`config.mk`:
```
export PLATFORM = ihp-sg13g2
export DESIGN_NAME = instruction_decoder
export DESIGN_NICKNAME = d
export VERILOG_FILES = /design/src/rtl/instruction_decoder.sv
export SDC_FILE = /design/constraint.sdc
export NUM_CORES = 1
export LEC_CHECK = 0
export BUFFER_PORTS_ARGS = -buffer_cell sg13g2_buf_4
export CAP_MARGIN = 20
export CORE_AREA = 24 24 203 206
export DETAILED_ROUTE_END_ITERATION = 7
export DIE_AREA = 0 0 227 230
export PLACE_DENSITY_LB_ADDON = 0.05
export SLEW_MARGIN = 10
export SYNTH_ARGS = -nofsm -noshare
export SYNTH_HDL_FRONTEND = slang
export SYNTH_SLANG_ARGS = --single-unit
```
`constraint.sdc`:
```
create_clock -name clk -period 1.3 [get_ports clk]
set_input_delay 0.26 -clock clk [delete_from_list [all_inputs] [get_ports clk]]
set_output_delay 0.26 -clock clk [all_outputs]
set_load 0.02 [all_outputs]
```
`src/rtl/instruction_decoder.sv`:
```
// Fetch/decode stage: 16x8 program memory, instruction register,
// three-cycle FETCH/DECODE/EXEC sequencer and carry flag.
module instruction_decoder (
    input  logic       clk,
    input  logic       rst,
    input  logic [3:0] pc,
    input  logic       carry_in,
    input  logic       run,
    input  logic       prog_we,
    input  logic [3:0] prog_addr,
    input  logic [7:0] prog_data,
    output logic [3:0] imm,
    output logic [1:0] sel,
    output logic       ld_a,
    output logic       ld_b,
    output logic       ld_out,
    output logic       pc_inc,
    output logic       pc_load,
    output logic       carry_flag,
    output logic [1:0] state
);

    typedef enum logic [1:0] {
        FETCH  = 2'b00,
        DECODE = 2'b01,
        EXEC   = 2'b10
    } state_t;

    state_t     cur;
    state_t     nxt;
    logic [7:0] mem [16];
    logic [7:0] ir;

    logic [1:0] d_sel;
    logic       d_ld_a;
    logic       d_ld_b;
    logic       d_ld_out;
    logic       d_pc_inc;
    logic       d_pc_load;
    logic       is_add;

    assign state  = cur;
    assign is_add = (ir[7:4] == 4'b0000) || (ir[7:4] == 4'b0101);

    always_ff @(posedge clk or posedge rst) begin
        if (rst) cur <= FETCH;
        else     cur <= nxt;
    end

    always_comb begin
        nxt = FETCH;
        case (cur)
            FETCH:   nxt = run ? DECODE : FETCH;
            DECODE:  nxt = EXEC;
            EXEC:    nxt = FETCH;
            default: nxt = FETCH;
        endcase
    end

    // Unlisted opcodes fall through as NOP: sel=11, advance only.
    always_comb begin
        d_sel     = 2'b11;
        d_ld_a    = 1'b0;
        d_ld_b    = 1'b0;
        d_ld_out  = 1'b0;
        d_pc_inc  = 1'b1;
        d_pc_load = 1'b0;
        case (ir[7:4])
            4'b0000: begin d_sel = 2'b00; d_ld_a = 1'b1; end
            4'b0101: begin d_sel = 2'b01; d_ld_b = 1'b1; end
            4'b0011: begin d_sel = 2'b11; d_ld_a = 1'b1; end
            4'b0111: begin d_sel = 2'b11; d_ld_b = 1'b1; end
            4'b0001: begin d_sel = 2'b01; d_ld_a = 1'b1; end
            4'b0100: begin d_sel = 2'b00; d_ld_b = 1'b1; end
            4'b0010: begin d_sel = 2'b10; d_ld_a = 1'b1; end
            4'b0110: begin d_sel = 2'b10; d_ld_b = 1'b1; end
            4'b1001: begin d_sel = 2'b01; d_ld_out = 1'b1; end
            4'b1011: begin d_sel = 2'b11; d_ld_out = 1'b1; end
            4'b1111: begin
                d_pc_load = 1'b1;
                d_pc_inc  = 1'b0;
            end
            4'b1110: begin
                d_pc_load = ~carry_flag;
                d_pc_inc  = carry_flag;
            end
            default: ;
        endcase
    end

    always_ff @(posedge clk or posedge rst) begin
        if (rst) begin
            ir         <= 8'h00;
            imm        <= 4'h0;
            sel        <= 2'b00;
            ld_a       <= 1'b0;
            ld_b       <= 1'b0;
            ld_out     <= 1'b0;
            pc_inc     <= 1'b0;
            pc_load    <= 1'b0;
            carry_flag <= 1'b0;
        end else begin
            case (cur)
                FETCH: begin
                    if (run) ir <= mem[pc];
                end
                DECODE: begin
                    imm     <= ir[3:0];
                    sel     <= d_sel;
                    ld_a    <= d_ld_a;
                    ld_b    <= d_ld_b;
                    ld_out  <= d_ld_out;
                    pc_inc  <= d_pc_inc;
                    pc_load <= d_pc_load;
                end
                EXEC: begin
                    ld_a    <= 1'b0;
                    ld_b    <= 1'b0;
                    ld_out  <= 1'b0;
                    pc_inc  <= 1'b0;
                    pc_load <= 1'b0;
                    if (is_add) carry_flag <= carry_in;
                end
                default: ;
            endcase
        end
    end

    // Program memory is deliberately not reset.
    always_ff @(posedge clk) begin
        if (prog_we && !run && cur == FETCH)
            mem[prog_addr] <= prog_data;
    end

endmodule

```
==> Word level (Yosys, flattened, before mapping) <==
Memory sizes are Yosys's and may differ from the RTL's. A register that Yosys moved wholly into a read port is not among the register bits.
Index checks and enable logic that the tools add are counted.
{ "classes": {"n_eq_ne": 13, "n_mux": 15, "n_bitwise": 1, "reduce_logical": 15} }
{ "op_table": {"columns": ["cell", "n"], "rows": [
  ["$eq 4x3->1 const B", 4],
  ["$eq 4x4->1 const B", 4],
  ["$pmux 1 s2", 7],
  ["$eq 4x2->1 const B", 2],
  ["$reduce_or 4->1", 2],
  ["$mux 1", 6],
  ["$pmux 2 s3", 1],
  ["$reduce_or 2->1", 3],
  ["$eq 4x1->1 const B", 1],
  ["$logic_not 4->1", 1],
  ["$pmux 2 s2", 1],
  ["$reduce_and 2->1", 2],
  ["$reduce_or 3->1", 1],
  ["$eq 2x1->1 const B", 1],
  ["$eq 2x2->1 const B", 1],
  ["$logic_and 1x1->1", 2],
  ["$logic_not 2->1", 1],
  ["$reduce_bool 2->1", 1],
  ["$logic_not 1->1", 1],
  ["$logic_or 1x1->1", 1],
  ["$not 1->1", 1]
]} }
{ "word_totals": {"regBits": 14, "ram_bits": 128, "inputBits": 21, "output_inout_bits": 14, "word_cells": 54, "mem_count": 1} }
{ "mem_list": {"columns": ["memory", "words", "word_bits", "rd", "rd_clocked_by_memory_dff", "wr", "line", "text"], "rows": [
  ["mem", 16, 8, 1, 1, 1, "31", "logic [7:0] mem [16];"]
]} }

==> Depth between registers and ports, before layout <==
Gate-level depths: netlist (run 1).
{ "depth": {"ltp_word": 5, "mapped_depth": 6, "mapped_depth_nobuf": 5} }

==> Worst setup path after synthesis (run 1) <==
No wires, ideal clock.
{ "synth_timing": {"kind": "input -> register", "startpoint": "in pc[2]", "endpoint": "reg ir[6] (read register of mem)", "setup_time_ps": 122, "arrival_ps": 999, "setup_slack_ps": 179, "stages": 6, "n_path_buf": 2, "path_cell_list": "buf_8 -> buf_2 -> mux2_1 -> mux4_1 -> a22oi_1 -> o21ai_1"} }
{ "synth_rtl": {"columns": ["item", "line", "text"], "rows": [
  ["from (decl)", "6", "input logic [3:0] pc,"],
  ["to (decl)", "32", "logic [7:0] ir;"]
]} }

==> Worst setup path in the final report (run 1) <==
{ "layout_timing": {"startpoint": "reg cur[1] (netlist: state[1])", "endpoint": "mem mem[1][2]"} }
{ "layout_between": {"elab_chain_len": 4} }
{ "layout_rtl": {"columns": ["item", "line", "text"], "rows": [
  ["from (decl)", "29", "state_t cur;"],
  ["from (signal assigned)", "47", "else cur <= nxt;"],
  ["$logic_not 2->1", "131", "if (prog_we && !run && cur == FETCH)"],
  ["$logic_and 1x1->1", "131", null],
  ["$mux 1", "131", null],
  ["$mux 1 (implied by the code)", "132", "mem[prog_addr] <= prog_data;"],
  ["to (decl)", "31", null]
]} }
No other way between the ends.

==> summary.md, run 1 <==
| Metric | Value |
|---|---|
| Status | `finished, violations left` |
| Failing checks | `fanout limit` |
| Fin area | `15900 sq um` |
| Synth Instances | `482` |
| CTS H-Tree Depth | `5` |
| Worst setup path end | `mem[1][2]` |
| Flop pwr share | `53.8%` |
| Worst setup margin | `0.102 ns` |
| Post-synth top cells | `151 x mux2_1, 150 x dfrbpq_1, 29 x mux4_1` |
| Critical path data arrival time | `1.45 ns` |
| Final WL | `23800 um` |
| Total die area | `52200 sq um` |
| Crit path cell chain | `or2_2, nor4_2, nand2b_1, buf_1, buf_2, mux2_1` |
| Area delta synth->final | `26.5%` |
| Via Count | `4238` |
| Rel. slew slack | `91.1%` |
| Logic pwr share | `9.9%` |
| Internal | `12.0 mW` |
| Core footprint | `31700 sq um` |
| Max Clock Skew | `0.00526 ns` |
| Highest metal used | `Metal4` |
| Max-fanout violation count | `1` |
| Placed cell count | `667` |
| # hold bufs at CTS | `0` |
| FMAX | `834 MHz` |
| TritonCTS clock tree | `done` |
| DR pass1 iterations | `4` |
| PD cells | `913 nW/um^2` |
| Critical path startpoint | `state[1]` |
| DRC | `0` |
| Netlist Area Pre-Place | `12600 sq um` |
| Final Setup Violations | `0` |
| Fin crit period | `1.20 ns` |
| Seq/Total Area, Yosys | `58.3%` |
| Worst setup EP type | `flip-flop` |
| Worst reg2reg endpoint | `mem[1][2]` |
| Routed wire length per instance | `32.6 um` |
| CP Data Required Time | `1.55 ns` |
| Clock power frac | `36.3%` |
| Final setup TNS | `0 ns` |
| CP Launch Type | `flip-flop` |
| Gpl congestion | `0.502` |
| Crit-path max cell delay | `0.23 ns` |
| DP Area | `14300 sq um` |
| All-Layer GR Usage | `6.31%` |
| Largest net degree at the start of global routing | `17` |
| Finished Layout Cells | `729` |
| Design Power | `14.6 mW` |
| Clock sinks | `150` |
| CP max FO | `5` |
| WL Metal2 | `12300 um` |
| Number of routed nets with antenna violations | `0` |
| Worst hold slack | `0.0889 ns` |
| Final hold viol count | `0` |
| Switch Pwr | `2.53 mW` |
| Synth Register Bits | `150` |
| Taps Inserted | `0` |
| Grt total ovfl | `0` |
| Area contributors post-synth | `dfrbpq_1 58%, mux2_1 22%, mux4_1 8.8%` |
| Clock latency on the worst-skew pair | `0.37 ns` |
| Maxcap violations | `0` |
| Primary FF master, synth | `dfrbpq_1` |
| Initial antenna violation count | `0` |
| Count leader, synth | `mux2_1` |
| First-pass GRT wire length | `36100 um` |
| Worst R2R Path Depth | `6` |
| Fraction of layout cells with a size suffix above 1 | `17.1%` |
| Worst Path Class, Setup | `flip-flop to flip-flop` |
| Final #Nets | `742` |
| Peak VDD IR | `14.5 mV` |
| Clk Tree Root Cell | `buf_8` |
| Final core occ | `50.3%` |
| Ys Warns | `1` |
| CTS buffer count | `49` |
| Worst-margin pin slew | `0.223 ns` |
| Slew Viols, Final | `0` |
| Rows | `47` |
| Crit-path slowest cell | `nor4_2` |
| Metal4 wire length | `260 um` |
| Filler Cell Count | `1737` |
| Reg clk slew, reported paths | `0.02 ns` |
| Vias in the first global route | `4760` |
| Flop2flop setup slack | `0.10 ns` |
| Area leader, netlist | `dfrbpq_1` |
| Metal3 WL post-DR | `11200 um` |
| Die width | `227 um` |
| DIE HEIGHT | `230 um` |
| Worst slack, placed | `0.0422 ns` |
| HP Class | `primary input to flip-flop` |
| I/O pin cnt | `35` |
| RSZ-0062 raised after global routing | `true` |
| Static leakage | `1100 nW` |
| I/O Buffers | `34` |
| Via/cell ratio | `5.81` |
| Mean Syn Cell Area | `26.1 sq um` |
| Reg-to-reg critical path startpoint | `state[1]` |
| Hpwl dp | `17700 um` |
| Crit share post-route | `92.2%` |
| Number of diodes | `0` |
| CTS max path bufs | `3` |
| Distinct cell type count after synthesis | `32` |
| DRT iter0 DRCs | `141` |
| Post-synth top area share | `58.3%` |
| Starting Density | `39.7%` |
| Switching part of the total | `17.4%` |
-- power by group through the flow --
stage	registers (mW)	clock network (mW)	logic, mW
floorplan	7.80	0	0.975
detailed placement	7.88	0	1.44
global route	7.90	5.57	1.58
finish	7.83	5.29	1.44
global placement	7.88	0	1.43
CTS	7.84	5.36	1.46
-- how the worst min path moves through the flow --
stage	from	slack, ns	to	cells past startpoint
4_1_cts	carry_in	0.06	carry_flag	2
6_report	carry_in	0.09	carry_flag	2
3_3_place_gp	imm[2]	0.28	imm[2]	2
5_1_grt	carry_in	0.05	carry_flag	2
3_5_place_dp	sel[1]	0.28	sel[1]	2
2_1_floorplan	ir[1]	0.28	imm[1]	2
-- cells by family after synthesis --
kind of cell / share of synthesized area [%]
AND/OR/NAND/NOR: 4.91
XOR/XNOR: 0.115
AO/OA/AOI/OAI: 1.80
flip-flops: 58.3
other: 0.0576
buffers and inverters: 4.26
multiplexers: 30.5
-- layer usage --
metal   track usage (%)  vias up
Metal1                -     2246
Metal2             15.1     1953
Metal3             10.7       39
Metal4                0        0
Metal5                0        -
-- layout by cell type, fill, tap and decap left out, types with 15 or more instances in the layout --
cell	instances
mux2_1	151
dfrbpq_1	148
tiehi	128
buf_8	44
buf_4	41
buf_1	38
mux4_1	29
inv_1	24
buf_16	17
buf_2	16
nor2_1	15
-- repair_timing --
action,in CTS,in global routing
gates resized for setup,0,4
setup buffers,0,3
hold endpoints to repair,0,0
endpoints found under the setup margin,0,20
-- sequential cells by signal, summed over array words and instances, names as in the netlist --
signal      cells
mem           128
ir              8
imm             4
sel             2
state           2
carry_flag      1
ld_a            1
ld_b            1
ld_out          1
pc_inc          1
pc_load         1
-- final cells by class --
class	count	area, sq um	area share (%)
Timing Repair Buffer	107	1320	8.29
Inverter	14	76.2	0.478
Multi-Input combinational cell	271	4700	29.5
Clock inverter	10	54.4	0.341
Tie cell	128	929	5.83
Sequential cell	150	7350	46.1
Clock buffer	49	1500	9.44
-- critical path, delay by kind of cell, from the launching register on --
family	cells	cell delay, ns
DFF	1	0.20
buffers and inverters	2	0.20
muxes	1	0.14
and+or+nand+nor	3	0.54
Power figures use the tool's default switching activity.
==> run 2: changes to the inputs <==
==> constraint.sdc (replaced) <==
create_clock -name clk -period 1.05 [get_ports clk]
set_input_delay 0.21 -clock clk [delete_from_list [all_inputs] [get_ports clk]]
set_output_delay 0.21 -clock clk [all_outputs]
set_load 0.02 [all_outputs]
==> summary.md, run 2 (same netlist as run 1, synthesis figures left out) <==
| Metric | Value |
|---|---|
| Status | `finished, violations left` |
| Failing checks | `fanout limit, setup timing` |
| Core footprint | `31700 sq um` |
| Starting Density | `39.7%` |
| Switching part of the total | `17.5%` |
| Area of the multi-input gates | `4770 sq um` |
| PD cells | `1090 nW/um^2` |
| Clock power frac | `36.3%` |
| Number of routed nets with antenna violations | `0` |
| I/O Buffers | `34` |
| Clock latency on the worst-skew pair | `0.37 ns` |
| Worst Path Class, Setup | `flip-flop to flip-flop` |
| Number of diodes | `0` |
| TritonCTS clock tree | `done` |
| Commonest non-fill, non-tap cell in the layout | `mux2_1` |
| DR pass1 iterations | `4` |
| Filler Cell Count | `1676` |
| Taps Inserted | `0` |
| Initial antenna violation count | `0` |
| Maxcap violations | `0` |
| Hpwl dp | `17800 um` |
| Gpl congestion | `0.500` |
| Crit share post-route | `110%` |
| Total die area | `52200 sq um` |
| Rows | `47` |
| Rel. slew slack | `91.8%` |
| RSZ-0062 raised after global routing | `true` |
| Final setup TNS | `-5.11 ns` |
| Reg clk slew, reported paths | `0.03 ns` |
| CP max FO | `4` |
| CTS H-Tree Depth | `5` |
| Worst setup EP type | `flip-flop` |
| Largest net degree at the start of global routing | `17` |
| Flop pwr share | `53.2%` |
| Max-fanout violation count | `1` |
| Area delta synth->final | `32.4%` |
| Final Setup Violations | `97` |
| CP Launch Type | `flip-flop` |
| Biggest regs | `mem x128, ir x8, imm x4` |
| Final #Nets | `763` |
| DIE HEIGHT | `230 um` |
| DRT iter0 DRCs | `146` |
| Via Count | `4274` |
| All-Layer GR Usage | `6.41%` |
| Max Clock Skew | `0.00739 ns` |
| Routed wire length per instance | `32.6 um` |
| First-pass GRT wire length | `36500 um` |
| Switch Pwr | `3.19 mW` |
| Fraction of layout cells with a size suffix above 1 | `21.3%` |
| Slew Viols, Final | `0` |
| Worst R2R Path Depth | `7` |
| FMAX | `868 MHz` |
| Die width | `227 um` |
| Internal | `15.0 mW` |
| Reg with most FFs | `mem` |
| Grt total ovfl | `0` |
| Worst slack, placed | `-0.184 ns` |
| Critical path data arrival time | `1.40 ns` |
| CTS max path bufs | `3` |
| Flop2flop setup slack | `-0.10 ns` |
| I/O pin cnt | `35` |
| Fin crit period | `1.15 ns` |
| Worst Hold Depth | `2` |
| Final WL | `24500 um` |
| Logic pwr share | `10.4%` |
| Peak VDD IR | `16.8 mV` |
| CTS buffer count | `49` |
| Worst-margin pin slew | `0.206 ns` |
| HP Class | `primary input to flip-flop` |
| Design Power | `18.2 mW` |
| Max reg flops | `128` |
| CP Data Required Time | `1.30 ns` |
| Commonest non-fill, non-tap cells in the layout | `151 x mux2_1, 148 x dfrbpq_1, 128 x tiehi` |
| Via/cell ratio | `5.69` |
| Vias in the first global route | `4933` |
| Final hold viol count | `0` |
| Worst hold slack | `0.0330 ns` |
| Clock sinks | `150` |
| Sequential cell area | `7350 sq um` |
| DRC | `0` |
| Clk Tree Root Cell | `buf_8` |
| Static leakage | `1080 nW` |
| Worst setup margin | `-0.102 ns` |
run 2: cell types whose count changed in the layout (fill, tap and decap cells not counted), sizes merged:
cell | previous run | this run
buf | 156 | 178
run 2: path summary, 6_finish.rpt:
path | start | end
worst max-delay path | state[0] | mem[1][1]
min in group asynchronous | rst | imm[2]
worst max register to register | state[0] | mem[1][1]
worst min-delay path | carry_in | carry_flag
max in group asynchronous | rst | ir[6]
worst min register to register | imm[1] | imm[1]
run 2: power groups by stage:
stage | Clock, mW | Combinational (mW) | Sequential (mW)
after floorplan | 0 | 1.21 | 9.66
after global placement | 0 | 1.84 | 9.72
after detailed placement | 0 | 1.85 | 9.75
after CTS | 6.67 | 1.89 | 9.68
after global routing | 6.96 | 2.07 | 9.76
final | 6.60 | 1.90 | 9.67
run 2: through the flow:
stage	util, %	cell area (sq um)	std cells
2_1_floorplan	-	13500	609
3_3_place_gp	46.2	14700	680
3_5_place_dp	46.2	14700	680
4_1_cts	51.8	16400	746
5_1_grt	52.6	16700	751
6_report	52.6	16700	751
run 2: final cells by class:
cell class                      instances  area share (%)
Clock buffer                           50            9.06
Clock inverter                         10           0.326
Inverter                               14           0.468
Multi-Input combinational cell        271            28.6
Sequential cell                       150            44.1
Tie cell                              128            5.57
Timing Repair Buffer                  128            11.9
run 2: routing by layer:
metal,track usage (%),vias to the layer above,wire [um]
Metal2,15.5,1979,13200
Metal1,-,2277,-
Metal5,0,-,0
Metal3,10.7,18,11200
Metal4,0,0,57
run 2: repair_timing:
| item | in CTS | in global routing |
|---|---|---|
| pin swaps | 6 | 10 |
| gates resized for setup | 24 | 28 |
| hold buffers | 0 | 0 |
| setup buffers | 6 | 8 |
| endpoints found under the setup margin | 123 | 115 |
run 2: critical path, stage by stage (launching register included):
cell and delay, ns:
dfrbpq_2 0.19, or2_2 0.16, nor4_2 0.17, buf_1 0.11, nand2b_1 0.09, buf_8 0.11
buf_16 0.08, mux2_1 0.13
==> run 3: changes to the inputs <==
--- a/config.mk
+++ b/config.mk
@@ -5,11 +5,12 @@
 export SDC_FILE = /design/constraint.sdc
 export NUM_CORES = 1
 export LEC_CHECK = 0
+export ABC_AREA = 1
 export BUFFER_PORTS_ARGS = -buffer_cell sg13g2_buf_4
 export CAP_MARGIN = 20
-export CORE_AREA = 24 24 203 206
+export CORE_AREA = 24 24 210 213
 export DETAILED_ROUTE_END_ITERATION = 7
-export DIE_AREA = 0 0 227 230
+export DIE_AREA = 0 0 234 237
 export PLACE_DENSITY_LB_ADDON = 0.05
 export SLEW_MARGIN = 10
 export SYNTH_ARGS = -nofsm -noshare
==> summary.md, run 3 <==
| Metric | Value |
|---|---|
| Vias in the first global route | `6509` |
| Final #Nets | `1194` |
| Hpwl dp | `20900 um` |
| Gpl congestion | `0.496` |
| First-pass GRT wire length | `43500 um` |
| Worst Path Class, Setup | `flip-flop to flip-flop` |
| Grt total ovfl | `0` |
| Area leader, netlist | `dfrbpq_1` |
| Reg with most FFs | `mem` |
| Maxcap violations | `0` |
| DR pass1 iterations | `4` |
| RSZ-0062 raised after global routing | `true` |
| CTS buffer count | `49` |
| Synth Register Bits | `150` |
| Crit share post-route | `116%` |
| Synth Instances | `879` |
| Clk Tree Root Cell | `buf_8` |
| Clock latency on the worst-skew pair | `0.37 ns` |
| DRT iter0 DRCs | `313` |
| TritonCTS clock tree | `done` |
| Primary FF master, synth | `dfrbpq_1` |
| Reg clk slew, reported paths | `0.03 ns` |
| Max-fanout violation count | `1` |
| DP Area | `15700 sq um` |
| Core footprint | `34400 sq um` |
| Area contributors post-synth | `dfrbpq_1 54%, nand2_1 14%, o21ai_1 9.1%` |
| Final Setup Violations | `128` |
| CP Launch Type | `flip-flop` |
| Status | `finished, violations left` |
| Peak VDD IR | `24.5 mV` |
| All-Layer GR Usage | `6.96%` |
| Worst setup EP type | `flip-flop` |
| Rows | `49` |
| Mean Syn Cell Area | `15.5 sq um` |
| Starting Density | `39.5%` |
| Slew Viols, Final | `0` |
| Biggest regs | `mem x128, ir x8, imm x4` |
| Final WL | `27900 um` |
| Post-synth top area share | `54.1%` |
| Number of routed nets with antenna violations | `0` |
| Max Clock Skew | `0.0127 ns` |
| Design Power | `18.2 mW` |
| DRC | `0` |
| Total die area | `55500 sq um` |
| FMAX | `821 MHz` |
| CTS max path bufs | `3` |
| DIE HEIGHT | `237 um` |
| Failing checks | `fanout limit, setup timing` |
| Seq/Total Area, Yosys | `54.1%` |
| Initial antenna violation count | `0` |
| Rel. slew slack | `86.7%` |
| Routed wire length per instance | `23.6 um` |
| Count leader, synth | `nand2_1` |
| Fin crit period | `1.22 ns` |
| Die width | `234 um` |
| Area of the multi-input gates | `5220 sq um` |
| Critical path data arrival time | `1.46 ns` |
| HP Class | `primary input to flip-flop` |
| Fraction of layout cells with a size suffix above 1 | `21.3%` |
| I/O pin cnt | `35` |
| Area delta synth->final | `30.3%` |
| CTS H-Tree Depth | `5` |
| Commonest non-fill, non-tap cell in the layout | `nand2_1` |
| Static leakage | `1150 nW` |
| Placed cell count | `1108` |
| Largest net degree at the start of global routing | `17` |
| Fin area | `17700 sq um` |
| Filler Cell Count | `2030` |
| Distinct cell type count after synthesis | `26` |
| Finished Layout Cells | `1181` |
| Number of diodes | `0` |
| Worst hold slack | `0.0650 ns` |
| Max reg flops | `128` |
| Final hold viol count | `0` |
| PD cells | `1030 nW/um^2` |
| Worst setup margin | `-0.169 ns` |
| Ys Warns | `1` |
| Clock sinks | `150` |
| CP Data Required Time | `1.29 ns` |
| Final setup TNS | `-9.96 ns` |
| Taps Inserted | `0` |
| Sequential cell area | `7350 sq um` |
| Via Count | `6251` |
| Commonest non-fill, non-tap cells in the layout | `253 x nand2_1, 148 x dfrbpq_1, 136 x o21ai_1` |
| I/O Buffers | `34` |
| Netlist Area Pre-Place | `13600 sq um` |
| CP max FO | `8` |
| Post-synth top cells | `267 x nand2_1, 150 x dfrbpq_1, 136 x o21ai_1` |
| Worst-margin pin slew | `0.334 ns` |
| Via/cell ratio | `5.29` |
## run 3: logic make-up after synthesis
group / Yosys count / synth area share [%]
AOI/OAI and AO/OA: 155 / 10.4
buffers and inverters: 120 / 7.84
DFF: 150 / 54.1
muxes: 4 / 0.534
other: 1 / 0.0534
and+or+nand+nor: 449 / 27.1
## run 3: layout make-up
class	instances	area share, %
clock buffers	49	8.49
multi-input cells	608	29.5
tie cells	128	5.24
inverters	69	2.25
repair buffers	167	12.7
clock inverters	10	0.307
flip-flops and latches	150	41.5
## run 3: layer usage
layer | global-route usage (%) | up-vias | wire [um]
Metal2 | 17.0 | 2759 | 14300
Metal5 | 0 | - | 0
Metal1 | - | 3405 | -
Metal3 | 11.3 | 87 | 12600
Metal4 | 0.120 | 0 | 1020
## run 3: repair_timing
item,in CTS,in global routing
pin swaps,4,5
hold endpoints to repair,1,0
setup buffers,10,3
hold buffers,1,0
setup endpoints to repair,130,130
gates cloned,0,0
resized for setup,20,28
## run 3: worst paths after layout
kind / startpoint / end / slack [ns] / depth (start not counted)
max in group asynchronous: rst / ir[6] / 0.63 / 3
min in group asynchronous: rst / state[0] / 0.19 / 2
hold / removal: prog_data[4] / mem[2][4] / 0.06 / 3
hold reg to reg: mem[7][7] / mem[7][7] / 0.28 / 2
setup / recovery: state[0] / mem[15][2] / -0.17 / 9
setup reg to reg: state[0] / mem[15][2] / -0.17 / 9
## run 3: through the flow
stage | util (%) | setup slack (ns)
finish | 51.5 | -0.169
floorplan | - | 0.00476
global route | 51.5 | -0.282
detailed placement | 45.6 | -0.207
CTS | 51.0 | -0.159
global placement | 45.6 | -0.205
## run 3: critical path, stage by stage, from the launching register on
cell and delay, ns:
dfrbpq_2 0.19, inv_4 0.03, nand3_1 0.08, nor2_2 0.14, nand2_2 0.10, nor2_2 0.10, buf_1 0.10, nand2_2 0.11
buf_4 0.13, o21ai_1 0.10
## run 3: where the power goes
| part | switching, mW | total [mW] | internal (mW) |
|---|---|---|---|
| Sequential | 0.402 | 9.63 | 9.23 |
| Clock | 2.03 | 6.57 | 4.54 |
| Combinational | 1.04 | 1.96 | 0.915 |
